`config.mk`:
```
export PLATFORM = ihp-sg13g2
export DESIGN_NAME = song_sequencer
export DESIGN_NICKNAME = d
export VERILOG_FILES = /design/src/rtl/song_sequencer.sv
export SDC_FILE = /design/constraint.sdc
export NUM_CORES = 1
export LEC_CHECK = 0
export ABC_CLOCK_PERIOD_IN_PS = 1300
export CORE_MARGIN = 35
export CORE_UTILIZATION = 40
export DETAILED_ROUTE_END_ITERATION = 12
export DONT_BUFFER_PORTS = 1
export PLACE_DENSITY = 0.54
export SYNTH_ARGS = -nofsm -noshare
export SYNTH_HDL_FRONTEND = slang
export SYNTH_SLANG_ARGS = --single-unit
export TNS_END_PERCENT = 50
```
`constraint.sdc`:
```
create_clock -name clk -period 1.3 [get_ports clk]
set_input_delay 0.13 -clock clk [delete_from_list [all_inputs] [get_ports clk]]
set_output_delay 0.13 -clock clk [all_outputs]
set_load 0.03 [all_outputs]
```
`src/rtl/song_sequencer.sv`:
```
// song_sequencer: walks a song stored in a synchronous ROM and hands each note to the note player
module song_sequencer (
    input  logic        clk,
    input  logic        reset,
    input  logic        play,
    input  logic [1:0]  song_sel,
    input  logic        note_done,
    output logic [6:0]  rom_addr,
    input  logic [11:0] rom_data,
    output logic [5:0]  note_to_load,
    output logic [5:0]  duration_to_load,
    output logic        load_new_note,
    output logic        play_enable,
    output logic        song_done
);
    typedef enum logic [2:0] {IDLE, FETCH, WAIT_ROM, LOAD, PLAY, DONE} state_t;
    state_t state, next_state;
    logic [1:0] song;
    logic [4:0] note_idx;
    logic       fresh;
    logic       advance;
    logic       end_mark;
    assign end_mark      = rom_data[5:0] == 6'd0;
    assign advance       = state == PLAY && play && note_done && !fresh;
    assign rom_addr      = {song, note_idx};
    assign load_new_note = state == LOAD;
    assign play_enable   = state == PLAY && play;
    assign song_done     = state == DONE;
    // state register
    always_ff @(posedge clk or negedge reset) begin
        if (!reset) state <= IDLE;
        else        state <= next_state;
    end
    // next-state decode; pauses only bite in PLAY and DONE
    always_comb begin
        next_state = state;
        case (state)
            IDLE:     next_state = play ? FETCH : IDLE;
            FETCH:    next_state = WAIT_ROM;
            WAIT_ROM: next_state = end_mark ? DONE : LOAD;
            LOAD:     next_state = PLAY;
            PLAY:     next_state = advance ? (note_idx == 5'd31 ? DONE : FETCH) : PLAY;
            DONE:     next_state = play ? DONE : IDLE;
            default:  next_state = IDLE;
        endcase
    end
    // song/index bookkeeping, note registers, and the stale-done mask for the first PLAY cycle
    always_ff @(posedge clk or negedge reset) begin
        if (!reset) begin
            song             <= '0;
            note_idx         <= '0;
            note_to_load     <= '0;
            duration_to_load <= '0;
            fresh            <= 1'b0;
        end else begin
            if (state == IDLE && play) begin
                song     <= song_sel;
                note_idx <= '0;
            end
            if (state == DONE && !play) note_idx <= '0;
            if (advance && note_idx != 5'd31) note_idx <= note_idx + 5'd1;
            if (state == WAIT_ROM && !end_mark) begin
                note_to_load     <= rom_data[11:6];
                duration_to_load <= rom_data[5:0];
            end
            fresh <= state == LOAD;
        end
    end
endmodule

```
==> run summary, run 1 <==
The initialized floorplan defines 17 standard-cell rows. The critical path launch point type is a flop. The max-fanout violation count is 1, and the static leakage power is 158.8 nW.

Die height: 138.7 µm. In this run, CTS created clock tree buffers numbering 5. The parity-gate share of the synthesized area counting xor and xnor cells is 0.02306, and the remaining routing DRC violations is 0. For the final cell area excluding filler cells, the log shows 2039 µm². The mux contribution to synthesized area is 0.07685. Across the routed clock network, the largest skew measured is 14.63 ps. The final setup TNS is 0 ps. For the number of global-route vias before repair, the log shows 732. Leading cell type by number of instances after synthesis: sg13g2_dfrbpq_1. The number of synthesis warnings was 1; the post-synthesis to final-layout area growth was 7.973%. The number of slew-limit violations in the final report was 0. The checks that failed: fanout limit. The clock sink count was 23. The first global-routing pass estimated 5868 µm of wire.

In the final layout, flip-flops and latches occupy 1127 µm². The global-route usage over all layers was 0.02953. Largest voltage drop on the vdd net: 6.908 mV.

The run gives 40 as the number of top-level design ports. The run gives 1889 µm² as the synthesized cell area. The logs give 0 for the count of final hold-check violations and 115 for the net count after synthesis.

The max-slew headroom at the worst pin is 0.8710. The type of the most critical hold path was in -> async. The detail route stage leaves a number of antenna-violating nets equal to 0. For the number of distinct library cell variants in the gate-level netlist after synthesis, the log shows 22. In this run the register-to-register setup slack is 240 ps.

Highest layer used for signal routing: Metal3. The iteration count of the initial detailed-routing pass is 4, and the number of cells upsized or downsized after cts is 0. The tools report the floorplan die area as 19,240 µm². The logs give 22 for the number of DRC violations after detailed-routing iteration 0 and 0.4282 for the initial standard-cell utilization of the core. The final clock period utilization by the worst path was 0.8127; the number of tap instances was 0. The tools report the sum of Metal3 wire segment lengths after detailed routing as 2071 µm.

The cell count after synthesis came out at 97. Once routing completed, OpenROAD measured the worst setup slack at 243.5 ps. The tools report the data required time of the worst path as 1390 ps. The power density normalized to cell area is 1176 nW/µm². Timing analysis after detailed placement gives a worst setup slack of 256.7 ps. Once placement finished, the instance area stood at 1923 µm². The root buffer selected by CTS is sg13g2_buf_2. Dividing the detail-routed wire length by the instance count gives 37.99 µm. The number of diodes came out at 0. Across all layers, the routed design uses 712 vias.

Summed over all layers, the routed wires come to 4255 µm. Simple logic cell fraction of the synthesized area: 0.1873. TritonCTS built the clock tree. The clock edge transition at the registers on the reported setup and hold paths is 70 ps, and the post-synthesis sequential area ratio is 0.5966. The total Metal4 wirelength after detailed routing is 0 µm, and the area fraction of the dominant cell type after synthesis is 0.5966. For the initial antenna violation count, the log shows 0. Setup violations remaining at the end of the flow were counted as 0.

The wire-length estimate of the detail-placed layout is 3287 µm. The region available for standard cell placement spans 4411 µm². The post-route minimum period came out at 1056 ps. The later pin in the worst-skew pair is clocked with a latency of 210 ps. Entering global routing, the biggest net connects 24 pins. The number of port buffers is 0, and the via-per-instance ratio is 6.357. The horizontal die dimension is 138.7 µm.

By area the synthesized netlist is led by sg13g2_dfrbpq_1 60%, sg13g2_mux2_1 7.7%, sg13g2_and2_1 5.8%. In this run, synthesis produced a sequential element count of 23. Of all nets on the critical path, the largest fanout is 8. After synthesis, the largest family of logic cells by area is simple AND/OR/NAND/NOR gates. Setup repair after global routing left no endpoint under its margin. Most frequently used flop master after synthesis: sg13g2_dfrbpq_1.

The tools report the combined area of the multi-input logic cells as 720.3 µm². By count the netlist is led by 23 x sg13g2_dfrbpq_1, 12 x sg13g2_and2_1, 11 x sg13g2_nand2_1. The final layout contains 131 nets. Capturing element type of the critical path: a flop. sg13g2_dfrbpq_1 takes more of the synthesized area than any other cell.

Summed over all layers, the global routing overflow is 0. The count of max-cap constraint violations is 0, and the area fraction in compound gates after synthesis is 0.09412. The flow ran to the end, but the final reports show violations. After synthesis, the mean cell area works out to 19.47 µm².

For this block, wires on Metal2 add up to 2184 µm. The start-to-end type of the worst setup path was reg -> reg. The filler cells instantiated in the layout total 253. The global placer's final weighted congestion is 0.5232.

The run gives 1140 ps as the data arrival at the endpoint of the critical path. The measured slew at the worst slew-check pin is 323.5 ps, and the maximum frequency from static timing analysis is 946.5 MHz. CTS built an H-tree with a depth of 2. The share of post-route cells with drive strength above 1 is 0.07143, and the maximum root-to-sink buffer count is 2.
==> worst paths after layout <==
kind / start / endpoint / cells after the start
worst max-delay path: state[1] / note_to_load[3] / 4
worst min-delay path: reset / note_idx[1] / 0
worst max register to register: state[1] / note_to_load[3] / 4
worst min register to register: note_idx[1] / note_idx[1] / 2
max in group asynchronous: reset / duration_to_load[0] / 1
min in group clk: play / state[0] / 2
==> layout by cell type, fill, tap and decap left out, drive strengths merged <==
| master | n |
|---|---|
| xor2 | 1 |
| nand2b | 1 |
| a22oi | 1 |
| nor2b | 3 |
| xnor2 | 2 |
| o21ai | 9 |
| inv | 7 |
| mux2 | 8 |
| nor4 | 1 |
| or3 | 1 |
| buf | 11 |
| nor2 | 4 |
| nand3 | 2 |
| dfrbpq | 23 |
| a21o | 6 |
| and4 | 2 |
| nand2 | 12 |
| nand4 | 1 |
| a21oi | 1 |
| and2 | 12 |
| dlygate4sd3 | 4 |
==> sequential cells by signal (all words and copies together), names as in the netlist <==
signal / cells
note_to_load: 6
song: 2
note_idx: 5
fresh: 1
duration_to_load: 6
state: 3
==> repair_timing <==
| action | in CTS | in global routing |
|---|---|---|
| hold buffers | 0 | 4 |
| endpoints found under the hold margin | 0 | 11 |
| setup buffers | 0 | 0 |
==> cell families after synthesis <==
group | after synthesis
AO/OA/AOI/OAI | 17
flip-flops | 23
buffers and inverters | 7
AND/OR/NAND/NOR | 39
multiplexers | 8
XOR/XNOR | 3
==> metrics by stage <==
step | utilization | hold WS, ps | total power [W] | std cells
finish | 0.4624 | 27.91 | 0.002398 | 112
global route | 0.4624 | 4.952 | 0.002518 | 112
CTS | 0.4476 | 16.59 | 0.002415 | 108
detailed placement | 0.4360 | 242.4 | 0.002188 | 102
global placement | 0.4360 | 241.2 | 0.002177 | 102
floorplan | - | 227.0 | 0.002034 | 97
==> routing by layer <==
metal	track usage	vias up
Metal1	-	377
Metal2	0.06648	335
Metal3	0.05284	0
Metal4	0	0
Metal5	0	-
==> report_power, final <==
| part | total, W | switching, W | internal, W |
|---|---|---|---|
| clock | 0.000235 | 0.000156 | 0.0000796 |
| sequential | 0.00167 | 0.000333 | 0.00134 |
| combinational | 0.000488 | 0.000243 | 0.000245 |
| total | 0.00240 | 0.000732 | 0.00167 |
==> layout make-up <==
class	instances	share of cell area
flip-flops and latches	23	0.5525
multi-input cells	67	0.3532
repair buffers	10	0.05338
clock buffers	5	0.02224
inverters	6	0.01601
clock inverters	1	0.002669
==> worst max-delay path, stage by stage, from the launching register on <==
cell             delay [ps]
sg13g2_dfrbpq_1         240
sg13g2_nor2b_1          190
sg13g2_nand2_2          160
sg13g2_buf_1            190
sg13g2_mux2_1           160
Note: power is estimated with default switching activity, not from simulation.
==> inputs of run 2 (changes only) <==
--- a/config.mk
+++ b/config.mk
@@ -5,7 +5,7 @@
 export SDC_FILE = /design/constraint.sdc
 export NUM_CORES = 1
 export LEC_CHECK = 0
-export ABC_CLOCK_PERIOD_IN_PS = 1300
+export ABC_CLOCK_PERIOD_IN_PS = 1100
 export CORE_MARGIN = 35
 export CORE_UTILIZATION = 40
 export DETAILED_ROUTE_END_ITERATION = 12
==> constraint.sdc (replaced) <==
create_clock -name clk -period 1.1 [get_ports clk]
set_input_delay 0.11 -clock clk [delete_from_list [all_inputs] [get_ports clk]]
set_output_delay 0.11 -clock clk [all_outputs]
set_load 0.03 [all_outputs]
==> run summary, run 2 (same netlist as run 1, synthesis figures left out) <==
The tools report the share of the core filled with cells as 0.4620. At the placement stage, the worst setup path has a slack of 133.4 ps. The clock sink count is 23.

Summing all placed instances gives a cell area of 1938 µm². The final clock period utilization by the worst path is 0.9057, and the post-route minimum period is 996.3 ps. Entering global routing, the biggest net connects 24 pins. The leftover overflow at the end of global routing is 0, and the remaining routing DRC violations is 0. Dividing the detail-routed wire length by the instance count gives 36.54 µm. The number of diodes came out at 0. The worst setup skew after layout came out at 15.13 ps. Terminus of the critical flop-to-flop path: note_idx[2]. The share of post-route cells with drive strength above 1 was 0.08036. During placement, the flow inserted port buffers numbering 0. For this floorplan the total number of well-tap instances is 0. The tools report the max-fanout violation count as 1.

The run finished, with violations left. The type of the most critical hold path was in -> reg. Iteration count of the initial detailed-routing pass: 2.

The run gives 120 ps as the worst setup slack for register-to-register paths. The largest fanout of any net on the critical path is 5, and the number of H-tree levels is 2. After routing the design area is 2038 µm².

Buffers inserted during clock tree synthesis total 5. The checks that failed: fanout limit. The first global-routing pass estimated 5652 µm of wire. Detailed routing inserted a total of 688 vias.

The cell count of the worst hold path is 1, and the maximum root-to-sink buffer count is 2. Leaving out fill and tap cells, the most frequent cells in the layout are 23 x sg13g2_dfrbpq_1, 12 x sg13g2_and2_1, 11 x sg13g2_nand2_1, 9 x sg13g2_o21ai_1, 8 x sg13g2_mux2_1. The leading cell type in the layout, fill and taps excluded was sg13g2_dfrbpq_1.

The run gives 0.8441 as the max-slew headroom at the worst pin. In the routed layout, each cell is associated on average with a via count of 6.143. The end of the worst hold path is song[0].

The startpoint identified for the worst hold timing path is song_sel[0]. The worst path meets setup with 103.7 ps of slack. Setup repair after global routing left no endpoint under its margin.

Across the run, the number of max-cap violations was 0. Data on the critical path is required at its endpoint by 990 ps. TritonCTS built the clock tree. The capturing element type of the critical path was an output port.

For the number of slew-limit violations in the final report, the log shows 0. The worst-case IR drop observed on VDD is 8.386 mV. The die is 138.7 µm tall. The tree is rooted in a sg13g2_buf_2.

Wire segments on Metal4 add up to 22 µm in the final route. In this run, the number of DRC markers left after iteration 0 of detailed routing was 28. Clock-pin slew was measured on the worst setup and hold paths at 70 ps. The congestion estimate from routability-driven global placement came to 0.5226.

The initial antenna violation count is 0, and the power density normalized to cell area is 1386 nW/µm². After floorplanning, the core was divided into 17 placement rows. For this block, the routed nets add up to 4092 µm of wire. The final layout contains 131 nets. The clock insertion delay at the later pin of the skew report was 200 ps; the post-synthesis to final-layout area growth was 7.877%. The analysis attributes to cell leakage a power of 155.5 nW. For the global-route usage over all layers, the log shows 0.02816. The routed length on Metal2 was 2049 µm. The start-to-end type of the worst setup path was reg -> out. The worst register-to-register path begins at state[2]. The critical path launch point type was a flop. Setup violations remaining at the end of the flow were counted as 0. The tools report the number of nets still failing antenna checks after routing as 0. For the area of the core, the log shows 4411 µm². The largest registers in the layout are duration_to_load: 6 flops, note_to_load: 6 flops, note_idx: 5 flops. For the final routed database, the setup TNS stands at 0 ps. At the pin with the least slew margin, the transition time is 391.0 ps.

The count of final hold-check violations is 0, and the initial standard-cell utilization of the core is 0.4282. Horizontal die dimension: 138.7 µm. The logs give 3266 µm for the placed wire-length estimate after detailed placement and 2020 µm for the sum of Metal3 wire segment lengths after detailed routing. Number of global-route vias before repair: 742. The number of cells on the worst reg-to-reg path is 4, and the data arrival at the endpoint of the critical path is 890 ps. The die covers 19,240 µm². 40 I/O pins were placed. The maximum frequency from static timing analysis came out at 1004 MHz.
-- run 2: cell count changes in the layout (fill, tap and decap cells not counted) --
cell and delta:
sg13g2_dlygate4sd3_1 -1, sg13g2_buf_4 +1
-- run 2: worst max-delay path by stage --
stage,from,end,slack (ps),depth (start not counted)
2_1_floorplan,state[2],note_idx[0],200,4
3_3_place_gp,state[2],note_idx[0],140,4
3_5_place_dp,state[1],note_to_load[3],130,4
4_1_cts,state[2],song_done,70,3
5_1_grt,state[2],song_done,30,3
6_report,state[2],song_done,100,3
-- run 2: area by class of cell --
type | instances | area [µm²]
Inverter | 6 | 32.66
Clock inverter | 1 | 5.443
Multi-Input combinational cell | 67 | 720.3
Clock buffer | 5 | 45.36
Fill cell | 268 | 2373
Timing Repair Buffer | 10 | 107.1
Sequential cell | 23 | 1127
-- run 2: timing repair --
| item | 4_1_cts | 5_1_grt |
|---|---|---|
| endpoints found under the setup margin | 0 | 0 |
| endpoints found under the hold margin | 0 | 13 |
| resized for setup | 0 | 0 |
| hold buffers | 0 | 3 |
| setup buffers | 0 | 0 |
-- run 2: power breakdown --
part / switching [W] / total, W / internal, W
Combinational: 0.000276 / 0.000575 / 0.000299
Clock: 0.000173 / 0.000267 / 0.0000939
Sequential: 0.000396 / 0.00198 / 0.00159
Total: 0.000844 / 0.00282 / 0.00198
-- run 2: per-stage QoR --
stage          std cells  hold slack [ps]  power, W
3_5_place_dp         103            221.8  0.002593
3_3_place_gp         103            221.6  0.002587
6_report             112            37.54  0.002824
2_1_floorplan         97            207.0  0.002404
5_1_grt              112            17.06  0.002973
4_1_cts              109            3.362  0.002855
-- run 2: worst max-delay path, cell delays in order, from the launching register on --
cell and delay [ps]:
sg13g2_dfrbpq_1 240, sg13g2_nor2b_2 170, sg13g2_and2_1 120, sg13g2_buf_1 160
-- run 2: per-layer routing --
layer / track usage / up-vias / part of all wire
Metal2: 0.06034 / 310 / 0.50
Metal4: 0 / 0 / 0.0054
Metal3: 0.05284 / 2 / 0.49
Metal5: 0 / - / 0
Metal1: - / 376 / -
